**src/rtl/fabric_cfg_pkg.sv**
```systemverilog
// -----------------------------------------------------------------------------
// fabric_cfg_pkg
// Shared definitions for the configuration-fabric column logic.
//   - fsm_state_t     : frame strobe sequencer states (IDLE/SETUP/STROBE/HOLD)
//   - COL_BROADCAST   : all-ones column address, addresses every column at once
//   - PHASE_CNT_W     : width of the shared SETUP/STROBE phase counter
//   - PHASE_CNT_MAX   : largest phase length the counter can time
//   - clamp_phase()   : folds a phase-length parameter into 1..PHASE_CNT_MAX
// -----------------------------------------------------------------------------
package fabric_cfg_pkg;

    typedef enum logic [1:0] {
        ST_IDLE   = 2'd0,
        ST_SETUP  = 2'd1,
        ST_STROBE = 2'd2,
        ST_HOLD   = 2'd3
    } fsm_state_t;

    // Wide all-ones; users slice it down to their column address width.
    localparam logic [31:0] COL_BROADCAST = 32'hFFFF_FFFF;

    localparam int PHASE_CNT_W   = 4;
    localparam int PHASE_CNT_MAX = (1 << PHASE_CNT_W) - 1;

    // A phase of length 0 would never reach the terminal count of 1, and a
    // length beyond the counter range would wrap, so both are folded back
    // into the legal range rather than silently hanging the sequencer.
    function automatic logic [PHASE_CNT_W-1:0] clamp_phase(input int cycles);
        logic [PHASE_CNT_W-1:0] v;
        if (cycles < 1) begin
            v = PHASE_CNT_W'(1);
        end else if (cycles > PHASE_CNT_MAX) begin
            v = PHASE_CNT_W'(PHASE_CNT_MAX);
        end else begin
            v = PHASE_CNT_W'(cycles);
        end
        return v;
    endfunction

endpackage

```
**src/rtl/frame_strobe_timer.sv**
```systemverilog
// -----------------------------------------------------------------------------
// frame_strobe_timer
// Loadable down-counter timing the SETUP and STROBE phases of the frame
// strobe sequencer. The phase ends on the cycle the counter reads 1, so a
// load value of N keeps the phase active for exactly N cycles.
// Ports:
//   CLK          in   1       configuration clock
//   resetn       in   1       asynchronous active-low reset
//   i_load       in   1       load i_load_val on the next edge (wins over i_dec)
//   i_load_val   in   W       phase length in cycles
//   i_dec        in   1       count down by one (holds at zero)
//   o_terminal   out  1       counter reads 1: last cycle of the current phase
// -----------------------------------------------------------------------------
module frame_strobe_timer
    import fabric_cfg_pkg::*;
#(
    parameter int W = PHASE_CNT_W
) (
    input  logic         CLK,
    input  logic         resetn,
    input  logic         i_load,
    input  logic [W-1:0] i_load_val,
    input  logic         i_dec,
    output logic         o_terminal
);

    logic [W-1:0] r_count;

    always_ff @(posedge CLK or negedge resetn) begin
        if (!resetn) begin
            r_count <= '0;
        end else if (i_load) begin
            r_count <= i_load_val;
        end else if (i_dec && (r_count != '0)) begin
            r_count <= r_count - W'(1);
        end
    end

    assign o_terminal = (r_count == W'(1));

endmodule

```
**src/rtl/frame_strobe_gen.sv**
```systemverilog
// -----------------------------------------------------------------------------
// frame_strobe_gen
// Per-column configuration frame strobe generator. Accepts a (column, frame)
// write request from the configuration controller and, when the column
// matches, produces a single registered one-hot pulse on FrameStrobe,
// framed by a FrameData setup phase before and a one-cycle hold after.
//
// Sequence after a request handshake at the end of cycle 0 (S=SetupCycles,
// W=StrobeCycles):
//   cycles 1..S          SETUP   FrameStrobe = 0
//   cycles S+1..S+W      STROBE  FrameStrobe = 1 << frame
//   cycle  S+W+1         HOLD    FrameStrobe = 0, done_o = 1
//   cycle  S+W+2         IDLE    req_ready_o = 1
//
// Optional build macro:
//   FRAME_STROBE_COUNT_EN  strobe_count_o counts completed strobe phases
//                          (saturating 16-bit); otherwise tied to zero.
//
// Ports:
//   CLK             in   1                 configuration clock
//   resetn          in   1                 asynchronous active-low reset
//   req_valid_i     in   1                 write request valid
//   req_ready_o     out  1                 request can be accepted (IDLE only)
//   col_sel_i       in   ColSelectWidth    target column (all-ones = broadcast)
//   frame_sel_i     in   FrameSelectWidth  target frame index
//   FrameStrobe     out  MaxFramesPerCol   registered one-hot strobe bus
//   busy_o          out  1                 sequence in progress
//   done_o          out  1                 pulse: strobe sequence completed
//   err_o           out  1                 pulse: out-of-range frame for this column
//   strobe_count_o  out  16                completed strobe phases
// -----------------------------------------------------------------------------
module frame_strobe_gen
    import fabric_cfg_pkg::*;
#(
    parameter int MaxFramesPerCol  = 20,
    parameter int FrameSelectWidth = 5,
    parameter int ColSelectWidth   = 5,
    parameter int ColIndex         = 0,
    parameter int SetupCycles      = 1,
    parameter int StrobeCycles     = 2
) (
    input  logic                        CLK,
    input  logic                        resetn,
    input  logic                        req_valid_i,
    output logic                        req_ready_o,
    input  logic [ColSelectWidth-1:0]   col_sel_i,
    input  logic [FrameSelectWidth-1:0] frame_sel_i,
    output logic [MaxFramesPerCol-1:0]  FrameStrobe,
    output logic                        busy_o,
    output logic                        done_o,
    output logic                        err_o,
    output logic [15:0]                 strobe_count_o
);

    localparam logic [ColSelectWidth-1:0] COL_ADDR  = ColSelectWidth'(ColIndex);
    localparam logic [ColSelectWidth-1:0] COL_BCAST = COL_BROADCAST[ColSelectWidth-1:0];
    // One extra bit so MaxFramesPerCol itself is representable in the compare.
    localparam logic [FrameSelectWidth:0] FRAME_LIMIT = (FrameSelectWidth + 1)'(MaxFramesPerCol);
    localparam logic [PHASE_CNT_W-1:0]    SETUP_LOAD  = clamp_phase(SetupCycles);
    localparam logic [PHASE_CNT_W-1:0]    STROBE_LOAD = clamp_phase(StrobeCycles);

    fsm_state_t                   r_state;
    logic [FrameSelectWidth-1:0]  r_frame_q;
    logic [MaxFramesPerCol-1:0]   r_frame_strobe;
    logic                         r_ready;
    logic                         r_busy;
    logic                         r_done;
    logic                         r_err;

    logic                         w_accept;
    logic                         w_col_match;
    logic                         w_frame_ok;
    logic                         w_start;
    logic                         w_terminal;
    logic                         w_setup_done;
    logic                         w_strobe_done;
    logic                         w_timer_load;
    logic [PHASE_CNT_W-1:0]       w_timer_load_val;
    logic                         w_timer_dec;
    logic [MaxFramesPerCol-1:0]   w_onehot;

    // ---------------------------------------------------------------------
    // Request decode. Ready is only high in IDLE, so an accept always
    // happens from IDLE and inputs are naturally ignored while busy.
    // ---------------------------------------------------------------------
    assign w_accept    = req_valid_i && r_ready;
    assign w_col_match = (col_sel_i == COL_ADDR) || (col_sel_i == COL_BCAST);
    assign w_frame_ok  = ({1'b0, frame_sel_i} < FRAME_LIMIT);
    assign w_start     = w_accept && w_col_match && w_frame_ok;

    // ---------------------------------------------------------------------
    // Shared phase timer: loaded with the SETUP length on accept and with
    // the STROBE length on the last SETUP cycle.
    // ---------------------------------------------------------------------
    assign w_setup_done     = (r_state == ST_SETUP)  && w_terminal;
    assign w_strobe_done    = (r_state == ST_STROBE) && w_terminal;
    assign w_timer_load     = w_start || w_setup_done;
    assign w_timer_load_val = w_start ? SETUP_LOAD : STROBE_LOAD;
    assign w_timer_dec      = (r_state == ST_SETUP) || (r_state == ST_STROBE);

    frame_strobe_timer #(
        .W          (PHASE_CNT_W)
    ) u_timer (
        .CLK        (CLK),
        .resetn     (resetn),
        .i_load     (w_timer_load),
        .i_load_val (w_timer_load_val),
        .i_dec      (w_timer_dec),
        .o_terminal (w_terminal)
    );

    // ---------------------------------------------------------------------
    // Frame index to one-hot. Only indices below MaxFramesPerCol can be
    // latched, so exactly one bit is set whenever the strobe is loaded.
    // ---------------------------------------------------------------------
    generate
        for (genvar gi = 0; gi < MaxFramesPerCol; gi++) begin : g_onehot
            assign w_onehot[gi] = (r_frame_q == FrameSelectWidth'(gi));
        end
    endgenerate

    // ---------------------------------------------------------------------
    // Sequencer. All outputs are registered here so the strobe bus leaving
    // the column foot is glitch-free; the async reset drops it immediately.
    // ---------------------------------------------------------------------
    always_ff @(posedge CLK or negedge resetn) begin
        if (!resetn) begin
            r_state        <= ST_IDLE;
            r_frame_q      <= '0;
            r_frame_strobe <= '0;
            r_ready        <= 1'b1;
            r_busy         <= 1'b0;
            r_done         <= 1'b0;
            r_err          <= 1'b0;
        end else begin
            r_done <= 1'b0;
            r_err  <= 1'b0;
            case (r_state)
                ST_IDLE: begin
                    if (w_accept && w_col_match) begin
                        if (w_frame_ok) begin
                            r_frame_q <= frame_sel_i;
                            r_state   <= ST_SETUP;
                            r_ready   <= 1'b0;
                            r_busy    <= 1'b1;
                        end else begin
                            r_err <= 1'b1;
                        end
                    end
                end
                ST_SETUP: begin
                    if (w_terminal) begin
                        r_state        <= ST_STROBE;
                        r_frame_strobe <= w_onehot;
                    end
                end
                ST_STROBE: begin
                    if (w_terminal) begin
                        r_state        <= ST_HOLD;
                        r_frame_strobe <= '0;
                        r_done         <= 1'b1;
                    end
                end
                ST_HOLD: begin
                    r_state <= ST_IDLE;
                    r_ready <= 1'b1;
                    r_busy  <= 1'b0;
                end
                default: begin
                    r_state        <= ST_IDLE;
                    r_frame_strobe <= '0;
                    r_ready        <= 1'b1;
                    r_busy         <= 1'b0;
                end
            endcase
        end
    end

    assign FrameStrobe = r_frame_strobe;
    assign req_ready_o = r_ready;
    assign busy_o      = r_busy;
    assign done_o      = r_done;
    assign err_o       = r_err;

    // ---------------------------------------------------------------------
    // Optional strobe counter: one count per STROBE -> HOLD transition.
    // ---------------------------------------------------------------------
`ifdef FRAME_STROBE_COUNT_EN
    logic [15:0] r_strobe_count;

    always_ff @(posedge CLK or negedge resetn) begin
        if (!resetn) begin
            r_strobe_count <= 16'h0;
        end else if (w_strobe_done && (r_strobe_count != 16'hFFFF)) begin
            r_strobe_count <= r_strobe_count + 16'd1;
        end
    end

    assign strobe_count_o = r_strobe_count;
`else
    assign strobe_count_o = 16'h0;
`endif

endmodule

```
**config.mk**
```make
export PLATFORM = asap7
export DESIGN_NAME = frame_strobe_gen
export DESIGN_NICKNAME = d
export VERILOG_FILES = /design/src/rtl/fabric_cfg_pkg.sv /design/src/rtl/frame_strobe_timer.sv /design/src/rtl/frame_strobe_gen.sv
export SDC_FILE = /design/constraint.sdc
export NUM_CORES = 1
export LEC_CHECK = 0
export BUFFER_PORTS_ARGS = -buffer_cell BUFx2_ASAP7_75t_R
export CAP_MARGIN = 20
export CORE_MARGIN = 1
export CORE_UTILIZATION = 59
export CORNER = TC
export CTS_BUF_LIST = BUFx2_ASAP7_75t_R
export DETAILED_ROUTE_END_ITERATION = 8
export PLACE_DENSITY = 0.93
export SLEW_MARGIN = 10
export SYNTH_ARGS = -nofsm -noshare
export SYNTH_HDL_FRONTEND = slang
export SYNTH_SLANG_ARGS = --single-unit
```
**constraint.sdc**
```tcl
# times in ps, capacitances in fF
create_clock -name CLK -period 418 [get_ports CLK]
set_input_delay 104.5 -clock CLK [delete_from_list [all_inputs] [get_ports CLK]]
set_output_delay 104.5 -clock CLK [all_outputs]
set_load 1 [all_outputs]
```
**asap7_excerpts/config.mk**
```make
# Some lines of asap7/config.mk
# The design's config.mk overrides what is set with ?=.
export DONT_USE_CELLS          = *x1p*_ASAP7* *xp*_ASAP7*
export DONT_USE_CELLS          += SDF* ICG*
export IO_PLACER_H             ?= M4
export IO_PLACER_V             ?= M5
export MIN_ROUTING_LAYER       ?= M2
export MIN_CLK_ROUTING_LAYER   ?= M4
export MAX_ROUTING_LAYER       ?= M7
```
**asap7_excerpts/tech.lef**
```lef
# Some lines of asap7/lef/asap7_tech_1x_201209.lef
LAYER M2
  TYPE ROUTING ;
  DIRECTION HORIZONTAL ;
  WIDTH 0.018 ;
  PITCH 0.045 0.036 ;
END M2
LAYER M3
  TYPE ROUTING ;
  DIRECTION VERTICAL ;
  PITCH 0.036 ;
  WIDTH 0.018 ;
END M3
LAYER M4
  TYPE ROUTING ;
  DIRECTION HORIZONTAL ;
  PITCH 0.048 ;
  WIDTH 0.024 ;
END M4
LAYER M5
  TYPE ROUTING ;
  DIRECTION VERTICAL ;
  PITCH 0.048 ;
  WIDTH 0.024 ;
END M5
LAYER M6
  TYPE ROUTING ;
  DIRECTION HORIZONTAL ;
  PITCH 0.064 ;
  WIDTH 0.032 ;
END M6
LAYER M7
  TYPE ROUTING ;
  DIRECTION VERTICAL ;
  PITCH 0.064 ;
  WIDTH 0.032 ;
  TYPE ROUTING ;
  DIRECTION VERTICAL ;
END M7
# Some lines of asap7/lef/asap7sc7p5t_28_R_1x_220121a.lef
SITE asap7sc7p5t
  CLASS CORE ;
  SIZE 0.054 BY 0.270 ;
END asap7sc7p5t
```
**asap7_excerpts/setRC.tcl**
```tcl
# Some lines of asap7/setRC.tcl
# Resistance in kohm and capacitance in fF, per um of wire. Final timing uses extracted values instead.
set_layer_rc -layer M2 -resistance 4.62311E-02 -capacitance 1.84542E-01
set_layer_rc -layer M3 -resistance 3.63251E-02 -capacitance 1.53955E-01
set_layer_rc -layer M4 -resistance 2.03083E-02 -capacitance 1.89434E-01
set_layer_rc -layer M5 -resistance 1.93005E-02 -capacitance 1.71593E-01
set_layer_rc -layer M6 -resistance 1.18619E-02 -capacitance 1.76146E-01
set_layer_rc -layer M7 -resistance 1.25311E-02 -capacitance 1.47030E-01
set_wire_rc -signal -resistance 3.23151E-02 -capacitance 1.73323E-01
set_wire_rc -clock -resistance 5.13971E-02 -capacitance 1.44549E-01
```
**asap7_excerpts/cells.lib**
```liberty
/* Parts of the Liberty data used for synthesis and timing (excerpt, values as in the source). It
   holds, for a selection of cell families, the type with the most total area after synthesis (run
   1). Some cells of the worst setup path after layout (run 1) are included. Some of that path's
   arcs have their delay table, with only the index points near the path's slews and loads. Of an
   arc's conditions, only those that set its delay on the path are kept. The other tables are
   samples, cut to their first index points. Units and nominal conditions, the same in each file,
   are given once. Other cells, attributes and tables are omitted. */
/* asap7/lib/NLDM/asap7sc7p5t_INVBUF_RVT_TT_nldm_220122.lib.gz */
library (asap7sc7p5t_INVBUF_RVT_TT_nldm_211120) {
  delay_model : table_lookup;
  capacitive_load_unit (1,ff);
  leakage_power_unit : "1pW";
  time_unit : "1ps";
  voltage_unit : "1V";
  nom_temperature : 25;
  nom_voltage : 0.7;
  operating_conditions (PVT_0P7V_25C) {
    process : 1;
    temperature : 25;
    voltage : 0.7;
  }
  cell (INVx1_ASAP7_75t_R) {
    area : 0.04374;
    leakage_power () {
      value : 51.1588;
    }
    pin (Y) {
      direction : output;
      function : "!A";
      max_capacitance : 46.08;
    }
    pin (A) {
      direction : input;
      capacitance : 0.619928;
    }
  }
}
/* asap7/lib/NLDM/asap7sc7p5t_OA_RVT_TT_nldm_211120.lib.gz */
library (asap7sc7p5t_OA_RVT_TT_nldm_211120) {
  lu_table_template (delay_template_7x7_x1) {
    variable_1 : input_net_transition;
    variable_2 : total_output_net_capacitance;
  }
  power_lut_template (power_template_7x7_x1) {
    variable_1 : input_transition_time;
    variable_2 : total_output_net_capacitance;
  }
  cell (OAI22x1_ASAP7_75t_R) {
    area : 0.1458;
    leakage_power () {
      value : 175.944;
    }
    pin (Y) {
      direction : output;
      function : "(!A1 * !A2) + (!B1 * !B2)";
      max_capacitance : 46.08;
      timing () {
        related_pin : "B1";
        timing_sense : negative_unate;
        timing_type : combinational;
        when : "(A1 * A2 * !B2)";
        cell_rise (delay_template_7x7_x1) {
          index_1 ("10, 20, 40");
          index_2 ("0.72, 1.44");
          values ( \
            "13.4976, 16.3431", \
            "16.0716, 18.9829", \
            "20.0724, 23.5159" \
          );
        }
      }
      internal_power () {
        related_pin : "B2";
        when : "(!A1 * A2 * !B1)";
        rise_power (power_template_7x7_x1) {
          index_1 ("5, 10, 20");
          index_2 ("0.72, 1.44");
          values ( \
            "0.38288, 0.383716", \
            "0.376819, 0.376965", \
            "0.371713, 0.373731" \
          );
        }
      }
    }
    pin (A1) {
      direction : input;
      capacitance : 1.07027;
    }
    pin (A2) {
      direction : input;
      capacitance : 1.2082;
    }
    pin (B1) {
      direction : input;
      capacitance : 0.978748;
    }
    pin (B2) {
      direction : input;
      capacitance : 1.12179;
    }
  }
}
/* asap7/lib/NLDM/asap7sc7p5t_SEQ_RVT_TT_nldm_220123.lib */
library (asap7sc7p5t_SEQ_RVT_TT_nldm_220123) {
  lu_table_template (delay_template_7x7) {
    variable_1 : input_net_transition;
    variable_2 : total_output_net_capacitance;
  }
  power_lut_template (passive_power_template_7x1) {
    variable_1 : input_transition_time;
  }
  cell (DFFASRHQNx1_ASAP7_75t_R) {
    area : 0.37908;
    leakage_power () {
      value : 288.555;
    }
    pin (QN) {
      direction : output;
      function : "IQN";
      max_capacitance : 46.08;
      timing () {
        related_pin : "CLK";
        timing_sense : non_unate;
        timing_type : rising_edge;
        cell_rise (delay_template_7x7) {
          index_1 ("10, 20, 40, 80");
          index_2 ("2.88, 5.76");
          values ( \
            "66.7304, 80.8384", \
            "70.0939, 84.197", \
            "75.668, 89.7751", \
            "83.5705, 97.6775" \
          );
        }
      }
    }
    pin (CLK) {
      direction : input;
      capacitance : 0.462899;
      internal_power () {
        when : "(!D * !RESETN * !SETN * !QN)";
        rise_power (passive_power_template_7x1) {
          index_1 ("5, 10");
          values ( \
            "0.267014, 0.264108" \
          );
        }
      }
    }
    pin (D) {
      direction : input;
      capacitance : 0.561679;
    }
    pin (RESETN) {
      direction : input;
      capacitance : 0.73979;
    }
    pin (SETN) {
      direction : input;
      capacitance : 1.07945;
    }
    ff (IQN,IQNN) {
      clear : "!SETN";
      clocked_on : "CLK";
      next_state : "!D";
      preset : "!RESETN";
    }
  }
}
/* asap7/lib/NLDM/asap7sc7p5t_SIMPLE_RVT_TT_nldm_211120.lib.gz */
library (asap7sc7p5t_SIMPLE_RVT_TT_nldm_211120) {
  lu_table_template (delay_template_7x7_x1) {
    variable_1 : input_net_transition;
    variable_2 : total_output_net_capacitance;
  }
  cell (AND4x2_ASAP7_75t_R) {
    area : 0.11664;
    pin (Y) {
      direction : output;
      function : "(A * B * C * D)";
      max_capacitance : 92.16;
      timing () {
        related_pin : "D";
        timing_sense : positive_unate;
        timing_type : combinational;
        cell_rise (delay_template_7x7_x1) {
          index_1 ("20, 40, 80");
          index_2 ("2.88, 5.76");
          values ( \
            "43.1163, 50.7862", \
            "45.8647, 53.5304", \
            "50.3057, 58.1236" \
          );
        }
      }
    }
    pin (A) {
      direction : input;
      capacitance : 0.594102;
    }
    pin (B) {
      direction : input;
      capacitance : 0.551155;
    }
    pin (C) {
      direction : input;
      capacitance : 0.548683;
    }
    pin (D) {
      direction : input;
      capacitance : 0.565816;
    }
  }
  cell (NAND2x2_ASAP7_75t_R) {
    area : 0.1458;
    pin (Y) {
      direction : output;
      function : "(!A) + (!B)";
      max_capacitance : 92.16;
      timing () {
        related_pin : "B";
        timing_sense : negative_unate;
        timing_type : combinational;
        cell_fall (delay_template_7x7_x1) {
          index_1 ("10, 20, 40");
          index_2 ("1.44, 2.88, 5.76");
          values ( \
            "8.28015, 10.4692, 14.6821", \
            "10.3667, 13.2746, 17.8812", \
            "13.0418, 17.0663, 23.338" \
          );
        }
      }
    }
    pin (A) {
      direction : input;
      capacitance : 1.92205;
    }
    pin (B) {
      direction : input;
      capacitance : 2.03952;
    }
  }
  cell (OR3x2_ASAP7_75t_R) {
    area : 0.10206;
    pin (Y) {
      direction : output;
      function : "(A) + (B) + (C)";
      max_capacitance : 92.16;
      timing () {
        related_pin : "C";
        timing_sense : positive_unate;
        timing_type : combinational;
        cell_fall (delay_template_7x7_x1) {
          index_1 ("10, 20");
          index_2 ("2.88, 5.76");
          values ( \
            "40.3225, 46.9183", \
            "42.3487, 48.9779" \
          );
        }
      }
    }
    pin (A) {
      direction : input;
      capacitance : 0.59146;
    }
    pin (B) {
      direction : input;
      capacitance : 0.551112;
    }
    pin (C) {
      direction : input;
      capacitance : 0.58047;
    }
  }
}
```
### Yosys cells after proc, flatten, opt, wreduce, memory -nomap -nowiden

Index checks and enable logic that the tools add are counted.

* input port bits: 13
* logic and storage cells: 79
* output and inout bits: 40
* flip-flop bits (word level): 35

* magnitude comparators: 1
* $add $sub $neg: 1
* equality and inequality tests: 28
* reductions and logical operators: 19
* multiplexer cells: 22

Operators by type and width (count)
* equality test 5 x 4 -> 1 bit (second input constant): 8
* 2-to-1 mux 20 bit: 2
* case mux 20 bit (2 select lines): 1
* equality test 5 bit (second input constant): 5
* equality test 5 x 3 -> 1 bit (second input constant): 4
* equality test 5 x 2 -> 1 bit (second input constant): 2
* logical NOT 5 bit: 2
* 2-to-1 mux 2 bit: 5
* 2-to-1 mux 1 bit: 9
* AND reduction 3 bit: 3
* 2-to-1 mux 4 bit: 2
* != test 2 bit (second input constant): 4
* case mux 2 bit (4 select lines): 1
* nonzero test 2 bit: 3
* equality test 5 x 1 -> 1 bit (second input constant): 1
* logical AND 1 bit: 5
* < comparator 5 bit (second input constant): 1
* equality test 2 bit (second input constant): 2
* equality test 4 x 1 -> 1 bit (second input constant): 1
* case mux 1 bit (2 select lines): 2
* AND reduction 4 bit: 1
* nonzero test 4 bit: 1
* subtractor 4 x 1 -> 4 bit (second input constant): 1
* logical OR 1 bit: 3
* other kinds (2): 2

### Depth between registers and ports, before layout

Gate-level depths: netlist (run 1).

* depth after elaboration: 6
* depth in mapped cells: 6
* depth with buffers taken out: 5

### Hierarchy

Synthesis (run 1) repeated with hierarchy kept, for this count alone.

* cell total of the unflattened synthesis: 181
* area total of the unflattened synthesis: 25.982 sq um

By module, submodules not included
* frame_strobe_gen: instances 1, area an instance 22.278 sq um, cells an instance 155, sequential area each 11.751 sq um
* frame_strobe_timer: instances 1, area an instance 3.703 sq um, cells an instance 26, sequential area each 1.516 sq um

### Least setup slack after synthesis (run 1)

Ideal clock, no wire load.

* kind: input to register
* start point: in col_sel_i[0]
* end point: reg r_err (netlist: err_o)
* stages on the path: 6
* required time: 398.4 ps
* slack: 144.3 ps
* setup time: 19.6 ps
* arrival: 254.1 ps
* path buffers: 1
* path through: AND4x1 AND4x1 AO21x1 BUFx3 AND2x2 OA211x2

* word-level cells in the longest chain between the ends: 5
* elaborated cells between the ends (all ways): 6
* those cells by class: 1 x eq/ne; 2 x mux; 3 x reduce/logical

Ends and longest elaborated chain
* from (decl): RTL line frame_strobe_gen.sv:46 `input logic [ColSelectWidth-1:0] col_sel_i,`
* equality test 5 bit / logical NOT 5 bit (equally long branches): RTL line frame_strobe_gen.sv:87 `assign w_col_match = (col_sel_i == COL_ADDR) || (col_sel_i == COL_BCAST);`
* logical OR 1 bit *: RTL line frame_strobe_gen.sv:87
* logical AND 1 bit *: RTL line frame_strobe_gen.sv:140 `if (w_accept && w_col_match) begin`
* 2-to-1 mux 1 bit *: RTL line frame_strobe_gen.sv:140
* 2-to-1 mux 1 bit *: RTL line frame_strobe_gen.sv:138 `case (r_state)`
* to (signal assigned): RTL line frame_strobe_gen.sv:134 `r_err <= 1'b0;`
* to (signal assigned): RTL line frame_strobe_gen.sv:137 `r_err <= 1'b0;`
* to (signal assigned): RTL line frame_strobe_gen.sv:147 `r_err <= 1'b1;`
* to (decl): RTL line frame_strobe_gen.sv:68 `logic r_err;`

Mark *: on every way between the ends. The rest lies on a longest branch, timed or not.
A chain may end at the register's enable or synchronous reset.

### Worst setup path in the final report (run 1)

* start point: reg u_timer.r_count[3]
* end point: reg r_frame_strobe[2] (netlist: FrameStrobe[2])

* word-level cells in the longest chain between the ends: 3
* elaborated cells between the ends (all ways): 4
* those cells by class: 3 x eq/ne; 1 x reduce/logical

Ends and longest elaborated chain
* from (decl): RTL line frame_strobe_timer.sv:27 `logic [W-1:0] r_count;`
* from (signal assigned): RTL line frame_strobe_timer.sv:33 `r_count <= i_load_val;`
* from (signal assigned): RTL line frame_strobe_timer.sv:35 `r_count <= r_count - W'(1);`
* equality test 4 x 1 -> 1 bit *: RTL line frame_strobe_timer.sv:39 `assign o_terminal = (r_count == W'(1));`
* != test 2 bit (no source line)
* AND reduction 3 bit (no source line) *
* to (signal assigned): RTL line frame_strobe_gen.sv:154 `r_frame_strobe <= w_onehot;`
* to (decl): RTL line frame_strobe_gen.sv:64 `logic [MaxFramesPerCol-1:0] r_frame_strobe;`

Marked as above.

### Use of the excerpt's cells after synthesis (run 1)

Cells by type
* DFFASRHQNx1: count 35, area of all instances 13.268 sq um
* OAI22x1: count 17, area of all instances 2.479 sq um
* INVx1: count 35, area of all instances 1.531 sq um
* OR3x2: count 3, area of all instances 0.306 sq um
* NAND2x2: count 1, area of all instances 0.146 sq um
* AND4x2: count 1, area of all instances 0.117 sq um
* other types (22): count 83, area of all instances 7.757 sq um
* total: count 175, area of all instances 25.602 sq um

### Slew, load and delay along the final worst setup path (run 1)

Extracted parasitics: loads include the wires, and delays are computed at the effective capacitance, not at the whole load.

* kind: register to register
* clock arrival at the launching flip-flop: 51.8 ps

Arc by arc
* DFFASRHQNx1: timing arc CLK to QN, edge in and out rise to rise, wire delay to the input 0.0 ps, input slew 32.5 ps, output load 4.45 fF, arc delay 81.1 ps
* AND3x2: timing arc A to Y, edge in and out rise to rise, wire delay to the input 0.3 ps, input slew 54.5 ps, output load 3.07 fF, arc delay 44.5 ps
* AND4x2: timing arc D to Y, edge in and out rise to rise, wire delay to the input 0.2 ps, input slew 22.6 ps, output load 3.55 fF, arc delay 45.2 ps
* NAND2x2: timing arc B to Y, edge in and out rise to fall, wire delay to the input 0.2 ps, input slew 27.0 ps, output load 2.86 fF, arc delay 14.4 ps
* OR3x2: timing arc C to Y, edge in and out fall to fall, wire delay to the input 0.3 ps, input slew 18.5 ps, output load 5.22 fF, arc delay 46.9 ps
* OAI22x1: timing arc B1 to Y, edge in and out fall to rise, wire delay to the input 1.3 ps, input slew 29.6 ps, output load 0.77 fF, arc delay 18.2 ps

* arrival: 304.5 ps
* required time: 449.3 ps
* slack: 144.9 ps

==> qor.csv, run 1 <==
stage,metric,value,unit
final_layout,post-route cell area,31.1,um2
worst_setup_path,Worst path slowest cell,DFFASRHQNx1,
worst_setup_path,cells on worst reg2reg path,5,
synthesis,Mapped Area,25.6,um2
sta,Final TNS setup,0,ps
floorplanning,core area,42.3,um2
clock_tree,worst skew pair latency,52,ps
final_layout,"most common cell after layout, fill and taps aside",BUFx2,
power,pwr/cell area,9360,nW/um2
synthesis,synth top area cells,"DFFASRHQNx1, OAI22x1, INVx1, BUFx2, AND4x1",
clock_tree,cts-stage hold buffer count,0,
clock_tree,H-Tree Depth,2,
final_layout,post-route insts no fill,299,
synthesis,Seq cells post-synth,35,
worst_setup_path,Worst Setup Path Type,reg2reg,
clock_tree,clock root cell,BUFx2,
power,Pleak,20.5,nW
place,Placed Area,30.5,um2
worst_setup_path,worst endpoint required time,449,ps
sta,RSZ-0062 raised after global routing,no,
route,post-detailed-route count of antenna-violating nets,0,
grt,total gr overflow,0,
route,# DRC,0,
worst_setup_path,crit-path cells,"AND3x2, AND4x2, NAND2x2, OR3x2, OAI22x1",
worst_setup_path,Worst EP arrival,304,ps
floorplanning,Initial Util,0.605,
sta,worst clock skew,4.80,ps
clock_tree,setup repair bufs after CTS,0,
place,placed insts,291,
sta,# setup viols final,0,
clock_tree,TritonCTS clock tree,done,
synthesis,post-synth top area cell,DFFASRHQNx1,
power,Psw,129,uW
clock_tree,clock tree buffer depth,2,
hold_path,Hold Crit Class,in2async,
grt,largest net degree at the start of global routing,21,
floorplanning,Boundary Pins,53,
place,routability cong.,0.504,
synthesis,Yosys Warn Count,1,
final_layout,final net count,263,
final_layout,fraction of final layout cells sized beyond drive strength 1,0.259,
floorplanning,Die Y,8.59,um
grt,vias in the first global route,1583,
sta,final count of hold timing violations,0,
worst_setup_path,crit path max fanout,4,
place,number of buffers added on ports,36,
final_layout,most frequent cells in the layout,"BUFx2, DFFASRHQNx1, TIEHIx1, INVx1, OAI22x1",
place,DP Wirelength,364,um
grt,first-pass GRT wire length,717,um
grt,GRT Overall Usage,0.0761,
worst_setup_path,CP Capture Type,register,
clock_tree,Clock Sinks,35,
synthesis,Mapped Cells,175,
floorplanning,Die X,8.59,um
clock_tree,total CTS buffers,5,
route,Initial DRC Count,18,
power,internal power,162,uW
sta,fmax,3660,MHz
synthesis,top-area cell type share of the netlist area,0.518,
floorplanning,Rows,24,
route,vias,1741,
sta,minimum clock period,273,ps
final_layout,synthesis-to-layout area growth,21.6,%
sta,Final Max Tran Viols,0,
run_status,status,"finished, final reports clean",
synthesis,register area share after synthesis,0.518,
clock_tree,PostCTS Resize Cnt,0,
power,switching part of the total,0.444,
sta,Final period util,0.653,
sta,Tightest Pin Transition,88.0,ps
final_layout,Final Util,0.735,
sta,Final WS setup,145,ps
worst_setup_path,max incr delay on CP,81,ps
clock_tree,"CTS clk-pin slew, worst paths",34,ps
sta,headroom to the max-slew limit,0.725,
final_layout,ANT cells,0,
route,vias per cell,5.82,
sta,hold slack,54.3,ps
synthesis,synth unique cells,28,
floorplanning,die area,73.7,um2
route,first-pass iteration count of the detailed router,2,
route,Routed wire per std cell,1.49,um
synthesis,Syn Area/Cell,0.146,um2
power,Comb power frac,0.420,
power,Seq pwr share,0.411,
place,Place WS,112,ps
power,VDD IR-drop max,2.42,mV
power,overall power,291,uW
worst_setup_path,Worst setup SP type,register,
route,final wirelength,447,um
power,Clock power frac,0.169,
run,Max-cap violations,0,
[synthesized netlist by cell type]
master	number
NOR3x1	2
BUFx2	18
TIEHIx1	1
AO21x1	8
TIELOx1	1
AND4x1	7
OAI22x1	17
NAND2x1	7
NAND2x2	1
DFFASRHQNx1	35
NOR2x1	2
INVx1	35
OR4x1	1
AND4x2	1
NAND3x1	2
INVx2	1
OR3x2	3
AOI22x1	2
OR3x1	6
OR2x2	2
AND3x1	6
AND3x2	1
OAI21x1	5
BUFx3	1
AND2x2	5
OR2x4	1
XOR2x2	1
OA211x2	3
[critical path, delay by kind of cell (launching register included)]
family / cells / cell delay (ps)
compound gates: 1 / 18
simple gates: 4 / 151
flops: 1 / 81
[area by class of cell]
class                      count  area (um2)
inverter                      36        1.59
fill                         234        11.2
tap                           48        1.40
sequential                    35        13.3
clock inverter                 2       0.146
timing repair buffer          38        2.80
multi-input combinational     83        9.26
clock buffer                   6       0.437
tie                           51        2.23
[power groups by stage]
stage | clock, mW | sequential (mW) | combinational [mW]
2_1_floorplan | 0 | 0.119 | 0.102
3_3_place_gp | 0 | 0.121 | 0.120
3_5_place_dp | 0 | 0.122 | 0.122
4_1_cts | 0.0497 | 0.120 | 0.122
5_1_grt | 0.0527 | 0.121 | 0.128
6_report | 0.0493 | 0.120 | 0.122
[kinds of logic after synthesis]
logic type	after synthesis	share of synthesized area
AND/OR/NAND/NOR	47	0.183
XOR/XNOR	1	0.00626
flip-flops	35	0.518
other	2	0.00342
AO/OA/AOI/OAI	35	0.172
buffers and inverters	55	0.117
[sequential cells by signal, summed over array words and instances, names as in the netlist]
register / count
FrameStrobe: 20
r_frame_q: 5
u_timer.r_count: 4
r_state: 2
busy_o: 1
done_o: 1
err_o: 1
req_ready_o: 1
[routing by layer]
metal,vias up,track usage,wire (um)
M6,0,0,0
M3,128,0.153,231
M5,0,0.0333,19
M4,28,0.0318,43
M7,-,0,0
M2,924,0.154,152
M1,661,-,-
[worst paths after layout]
check                                          startpoint                           to  slack (ps)
max in group asynchronous                          resetn             done_o$_DFF_PN0_         284
hold / removal                                     resetn   FrameStrobe[9]$_DFFE_PN0P_          54
setup reg to reg           u_timer.r_count[3]$_DFFE_PN0P_   FrameStrobe[2]$_DFFE_PN0P_         145
min in group CLK              FrameStrobe[18]$_DFFE_PN0P_  FrameStrobe[18]$_DFFE_PN0P_          55
hold reg to reg               FrameStrobe[18]$_DFFE_PN0P_  FrameStrobe[18]$_DFFE_PN0P_          55
setup / recovery           u_timer.r_count[3]$_DFFE_PN0P_   FrameStrobe[2]$_DFFE_PN0P_         145
Power figures use the tool's default switching activity.
==> inputs of run 2 (changes only) <==
--- a/config.mk
+++ b/config.mk
@@ -5,14 +5,15 @@
 export SDC_FILE = /design/constraint.sdc
 export NUM_CORES = 1
 export LEC_CHECK = 0
+export ABC_AREA = 1
 export BUFFER_PORTS_ARGS = -buffer_cell BUFx2_ASAP7_75t_R
 export CAP_MARGIN = 20
 export CORE_MARGIN = 1
-export CORE_UTILIZATION = 59
+export CORE_UTILIZATION = 51
 export CORNER = TC
 export CTS_BUF_LIST = BUFx2_ASAP7_75t_R
 export DETAILED_ROUTE_END_ITERATION = 8
-export PLACE_DENSITY = 0.93
+export PLACE_DENSITY = 0.85
 export SLEW_MARGIN = 10
 export SYNTH_ARGS = -nofsm -noshare
 export SYNTH_HDL_FRONTEND = slang
==> constraint.sdc (replaced) <==
# times in ps, capacitances in fF
create_clock -name CLK -period 250 [get_ports CLK]
set_input_delay 62.5 -clock CLK [delete_from_list [all_inputs] [get_ports CLK]]
set_output_delay 62.5 -clock CLK [all_outputs]
set_load 1 [all_outputs]
==> run 2 against run 1 <==
  * Routed wire length increased by 4.7%
  * Sequential power increased by 68%
  * Final area increased by 16%
  * Synthesized cell count increased by 25%
  * Sequential cell count unchanged
  * Sequential share of layout area decreased by 5.8 points
  * Core utilization decreased by 7.7 points
  * Power increased by 100%
==> qor.csv, run 2 <==
stage,metric,value,unit
run_status,status,"finished, final reports clean",
synthesis,main flop type after synthesis,DFFASRHQNx1,
sta,# setup viols final,0,
floorplanning,die area,91.2,um2
final_layout,ANT cells,0,
grt,grt M2 use,0.142,
grt,GR Layer Usage M3,0.152,
worst_setup_path,crit path max fanout,4,
clock_tree,H-Tree Depth,2,
sta,RSZ-0062 raised after global routing,yes,
grt,global routing M4 resource utilization,0.0303,
sta,Final period util,0.977,
place,number of buffers added on ports,36,
power,Comb power frac,0.520,
route,vias per cell,5.35,
synthesis,Yosys Warn Count,1,
hold_path,Hold Crit Class,in2async,
route,Initial DRC Count,27,
synthesis,xor/xnor share of the synthesized area,0.0110,
synthesis,Mapped Cells,218,
clock_tree,TritonCTS clock tree,done,
power,VDD IR-drop max,4.52,mV
worst_setup_path,Crit. path cell count,7,
grt,first-pass GRT wire length,823,um
sta,worst clock skew,4.92,ps
final_layout,"most common cell after layout, fill and taps aside",INVx1,
grt,vias in the first global route,1943,
synthesis,Mapped Area,29.1,um2
route,# DRC,0,
final_layout,synthesis-to-layout area growth,23.8,%
sta,fmax,4090,MHz
worst_setup_path,max incr delay on CP,81,ps
worst_setup_path,buffers plus inverters on the worst setup path,2,
synthesis,post-synth top area cell,DFFASRHQNx1,
power,Psw,260,uW
synthesis,Seq cells post-synth,35,
floorplanning,core area,54.7,um2
sta,Final TNS setup,0,ps
sta,hold slack,7.49,ps
clock_tree,total CTS buffers,5,
synthesis,largest family of logic cells by synthesized area,simple AND/OR/NAND/NOR gates,
final_layout,most frequent cells in the layout,"INVx1, BUFx2, DFFASRHQNx1, TIEHIx1, NOR2x1",
clock_tree,worst skew pair latency,52,ps
route,vias,1941,
sta,headroom to the max-slew limit,0.785,
worst_setup_path,Worst EP arrival,280,ps
sta,Tightest Pin Transition,68.7,ps
floorplanning,Boundary Pins,53,
floorplanning,Die X,9.55,um
final_layout,register area,13.3,um2
clock_tree,cts-stage hold buffer count,0,
power,Seq pwr share,0.342,
grt,GR peak layer,M3,
final_layout,area of the multi-input gates,12.0,um2
power,internal power,329,uW
clock_tree,"CTS clk-pin slew, worst paths",34,ps
worst_setup_path,Worst Setup Path Type,reg2reg,
power,pwr/cell area,16400,nW/um2
floorplanning,Initial Util,0.532,
floorplanning,Die Y,9.55,um
synthesis,complex-gate fraction of the synthesized area,0.172,
run,Max-cap violations,0,
synthesis,most frequent cell after synthesis,INVx1,
sta,Final Max Tran Viols,0,
clock_tree,clock tree buffer depth,2,
grt,total gr overflow,0,
synthesis,most frequent cells after synthesis,"INVx1, DFFASRHQNx1, NOR2x1",
clock_tree,Clock Sinks,35,
worst_setup_path,cells on worst reg2reg path,7,
worst_setup_path,family with the most delay on the worst path,simple AND/OR/NAND/NOR gates,
final_layout,# fillers,309,
synthesis,synth unique cells,27,
synthesis,top-area cell type share of the netlist area,0.456,
power,Pleak,25.8,nW
synthesis,simple-gate share of the synthesized area,0.228,
synthesis,Syn Area/Cell,0.133,um2
worst_setup_path,Worst setup SP type,register,
power,switching part of the total,0.441,
grt,GRT Overall Usage,0.0719,
route,post-detailed-route count of antenna-violating nets,0,
route,final wirelength,468,um
synthesis,area share of fa/ha/maj cells after synthesis,0,
route,first-pass iteration count of the detailed router,3,
worst_setup_path,worst endpoint required time,286,ps
power,Clock power frac,0.138,
floorplanning,Rows,27,
synthesis,register area share after synthesis,0.456,
route,Routed wire per std cell,1.29,um
final_layout,Largest register FFs,20,
clock_tree,clock root cell,BUFx2,
place,routability cong.,0.565,
worst_setup_path,CP Capture Type,register,
grt,largest net degree at the start of global routing,24,
place,DP Wirelength,396,um
worst_setup_path,Worst path slowest cell,DFFASRHQNx1,
synthesis,synth top area cells,"DFFASRHQNx1, NOR2x1, INVx1, OAI21x1, NAND2x1",
sta,minimum clock period,244,ps
final_layout,final net count,321,
sta,final count of hold timing violations,0,
synthesis,ys async rst share,1.00,
worst_setup_path,crit-path cells,"INVx2, NOR2x1, BUFx3, NOR2x1, AND2x2, AND2x2, AO22x2",
final_layout,fraction of final layout cells sized beyond drive strength 1,0.304,
run 2: cell count changes after synthesis, sizes merged, moves of 7 or more:
cell / previous run / this run
OAI21: 5 / 15
NAND2: 8 / 15
OR3: 9 / 1
AO21: 8 / 15
AND4: 8 / 1
OAI22: 17 / 0
AO22: 0 / 7
INV: 36 / 48
NOR2: 2 / 29
run 2: timing repair:
item	4_1_cts	5_1_grt
setup buffers	1	2
setup endpoints to repair	12	10
pin swaps	0	1
resized for setup	0	2
run 2: worst reg2reg max path, stage delays in order, from the launching register on:
cell	delay [ps]
DFFASRHQNx1	81
INVx2	15
NOR2x1	18
BUFx3	25
NOR2x1	18
AND2x2	24
AND2x2	24
AO22x2	23
run 2: final timing paths:
| check | start | end | slack (ps) |
|---|---|---|---|
| worst min register to register | busy_o$_DFFE_PN0P_ | busy_o$_DFFE_PN0P_ | 55 |
| min in group CLK | frame_sel_i[1] | r_frame_q[1]$_DFFE_PN0P_ | 22 |
| max in group asynchronous | resetn | u_timer.r_count[2]$_DFFE_PN0P_ | 165 |
| worst min-delay path | resetn | r_frame_q[0]$_DFFE_PN0P_ | 7 |
| worst max-delay path | r_state[0]$_DFFE_PN0P_ | FrameStrobe[2]$_DFFE_PN0P_ | 6 |
| worst max register to register | r_state[0]$_DFFE_PN0P_ | FrameStrobe[2]$_DFFE_PN0P_ | 6 |
run 2: final cells by class:
type | instances | share of cell area
sequential | 35 | 0.368
multi-input combinational | 114 | 0.334
timing repair buffer | 53 | 0.117
tie | 51 | 0.0619
inverter | 48 | 0.0603
tap | 54 | 0.0437
clock buffer | 6 | 0.0121
clock inverter | 2 | 0.00324
run 2: kinds of logic after synthesis:
family / after synthesis
AND/OR/NAND/NOR: 68
buffers and inverters: 67
AO/OA/AOI/OAI: 44
flip-flops: 35
XOR/XNOR: 2
other: 2
run 2: power by group through the flow:
stage	Sequential (mW)	Clock, mW	Combinational [mW]
2_1_floorplan	0.211	0	0.228
3_3_place_gp	0.207	0	0.296
3_5_place_dp	0.207	0	0.299
4_1_cts	0.202	0.0820	0.303
5_1_grt	0.205	0.0870	0.324
6_report	0.202	0.0813	0.306
run 2: per-stage QoR:
stage          setup slack, ps  std cells  utilization  area [um2]  power, mW
6_report                  5.64        363        0.658        36.0      0.589
4_1_cts                   3.73        361        0.653        35.8      0.587
5_1_grt                 -0.594        363        0.658        36.0      0.616
3_3_place_gp              6.69        352        0.642        35.1      0.502
2_1_floorplan             2.58        267            -        31.2      0.439
3_5_place_dp              4.51        352        0.642        35.1      0.506
run 2: layer usage:
metal	vias up	routed length, um
M1	781	-
M2	1024	153
M3	105	243
M4	31	49
M5	0	23
M6	0	0
M7	-	0
==> inputs of run 3 (changes only) <==
--- a/config.mk
+++ b/config.mk
@@ -14,6 +14,7 @@
 export CTS_BUF_LIST = BUFx2_ASAP7_75t_R
 export DETAILED_ROUTE_END_ITERATION = 8
 export PLACE_DENSITY = 0.85
+export RECOVER_POWER = 50
 export SLEW_MARGIN = 10
 export SYNTH_ARGS = -nofsm -noshare
 export SYNTH_HDL_FRONTEND = slang
==> run 3 against run 2 <==
  * Sequential cell count did not move
  * Via count did not move
  * Final area barely moved
  * Critical path depth unchanged
  * Core utilization hardly changed
  * Sequential share of layout area about the same
  * Clock skew hardly changed
  * Critical path type unchanged
  * Largest cell class unchanged
==> qor.csv, run 3 (synthesis results as in run 2) <==
stage,metric,value,unit
run_status,status,"finished, final reports clean",
clock_tree,clock root cell,BUFx2,
grt,vias in the first global route,1943,
route,post-detailed-route count of antenna-violating nets,0,
worst_setup_path,Worst Setup Path Type,reg2reg,
final_layout,area of the multi-input gates,12.0,um2
sta,fmax,4090,MHz
grt,largest net degree at the start of global routing,24,
sta,Final TNS setup,0,ps
sta,Tightest Pin Transition,97.0,ps
power,pwr/cell area,16400,nW/um2
clock_tree,total CTS buffers,5,
clock_tree,"CTS clk-pin slew, worst paths",34,ps
worst_setup_path,Worst EP arrival,280,ps
sta,final count of hold timing violations,0,
route,vias,1941,
worst_setup_path,Worst path slowest cell,DFFASRHQNx1,
floorplanning,Initial Util,0.532,
worst_setup_path,crit-path cells,"INVx2, NOR2x1, BUFx3, NOR2x1, AND2x2, AND2x2, AO22x2",
grt,first-pass GRT wire length,823,um
power,Pleak,25.8,nW
route,# DRC,0,
place,Placed Area,35.1,um2
clock_tree,worst skew pair latency,52,ps
clock_tree,clock tree buffer depth,2,
route,final wirelength,468,um
final_layout,"most common cell after layout, fill and taps aside",INVx1,
clock_tree,Clock Sinks,35,
route,Initial DRC Count,27,
sta,RSZ-0062 raised after global routing,yes,
grt,grt M2 use,0.142,
route,vias per cell,5.35,
place,number of buffers added on ports,36,
worst_setup_path,max incr delay on CP,81,ps
sta,Final Max Tran Viols,0,
final_layout,post-route cell area,36.0,um2
final_layout,Largest register FFs,20,
final_layout,Final Util,0.658,
grt,GR peak layer,M3,
hold_path,Hold Crit Class,in2async,
floorplanning,Die Y,9.55,um
floorplanning,Rows,27,
grt,total gr overflow,0,
route,first-pass iteration count of the detailed router,3,
place,routability cong.,0.565,
final_layout,register area,13.3,um2
sta,minimum clock period,244,ps
sta,worst clock skew,4.92,ps
floorplanning,Boundary Pins,53,
route,Routed wire per std cell,1.29,um
worst_setup_path,crit path max fanout,4,
sta,# setup viols final,0,
clock_tree,TritonCTS clock tree,done,
worst_setup_path,worst endpoint required time,286,ps
worst_setup_path,CP Capture Type,register,
sta,Final period util,0.977,
floorplanning,die area,91.2,um2
final_layout,synthesis-to-layout area growth,23.8,%
floorplanning,core area,54.7,um2
power,VDD IR-drop max,4.52,mV
final_layout,# fillers,310,
grt,GRT Overall Usage,0.0719,
clock_tree,H-Tree Depth,2,
final_layout,fraction of final layout cells sized beyond drive strength 1,0.304,
final_layout,final net count,321,
floorplanning,Die X,9.55,um
final_layout,most frequent cells in the layout,"INVx1, BUFx2, DFFASRHQNx1, TIEHIx1, NOR2x1",
worst_setup_path,Worst setup SP type,register,
sta,headroom to the max-slew limit,0.697,
place,DP Wirelength,396,um
grt,GR Layer Usage M3,0.152,
grt,global routing M4 resource utilization,0.0303,
run,Max-cap violations,0,
final_layout,ANT cells,0,
## run 3: changes by cell type in the layout (fill, tap and decap cells not counted)
cell	delta
BUFx2	+1
BUFx3	-1
## run 3: worst max-delay path: cells and delay by family (launching register included)
family / cells / cell delay (ps)
flops: 1 / 81
simple gates: 4 / 84
compound gates: 1 / 23
buf+inv: 2 / 40
## run 3: per-stage QoR
stage	cells	worst slack, ps	power [mW]	hold WS (ps)
floorplan	267	2.58	0.439	35.8
global placement	352	6.69	0.502	57.1
detailed placement	352	4.51	0.506	56.9
CTS	361	3.73	0.587	6.42
global route	363	-0.594	0.616	4.77
finish	363	5.64	0.589	7.37
## run 3: worst paths after layout
kind,slack (ps),depth (start not counted),start,to
worst max-delay path,6,7,r_state[0]$_DFFE_PN0P_,FrameStrobe[2]$_DFFE_PN0P_
worst min-delay path,7,1,resetn,r_frame_q[0]$_DFFE_PN0P_
min in group CLK,22,3,frame_sel_i[1],r_frame_q[1]$_DFFE_PN0P_
worst max register to register,6,7,r_state[0]$_DFFE_PN0P_,FrameStrobe[2]$_DFFE_PN0P_
worst min register to register,55,1,busy_o$_DFFE_PN0P_,busy_o$_DFFE_PN0P_
max in group asynchronous,152,2,resetn,u_timer.r_count[2]$_DFFE_PN0P_
## run 3: metal layers
metal	routed length, um	vias up
M7	0	-
M6	0	0
M5	23	0
M4	49	31
M3	243	105
M2	153	1024
M1	-	781
## run 3: layout make-up
cell class              count  share of cell area
flip-flops and latches     35               0.369
clock inverters             2             0.00324
inverters                  48              0.0603
multi-input cells         114               0.334
repair buffers             53               0.116
clock buffers               6              0.0122
well taps                  54              0.0437
tie cells                  51              0.0620
## run 3: where the power goes
part	switching, mW	internal (mW)	leakage [nW]	total, mW
Combinational	0.174	0.132	20.0	0.306
Sequential	0.0314	0.170	5.28	0.202
Clock	0.0549	0.0263	0.512	0.0813
Total	0.260	0.329	25.8	0.589
## run 3: repair_timing
action                                  4_1_cts  5_1_grt
setup buffers                                 1        2
endpoints found under the setup margin       12       10
gates cloned                                  0        0
hold buffers                                  0        0
resized for setup                             0        2
pin swaps                                     0        1
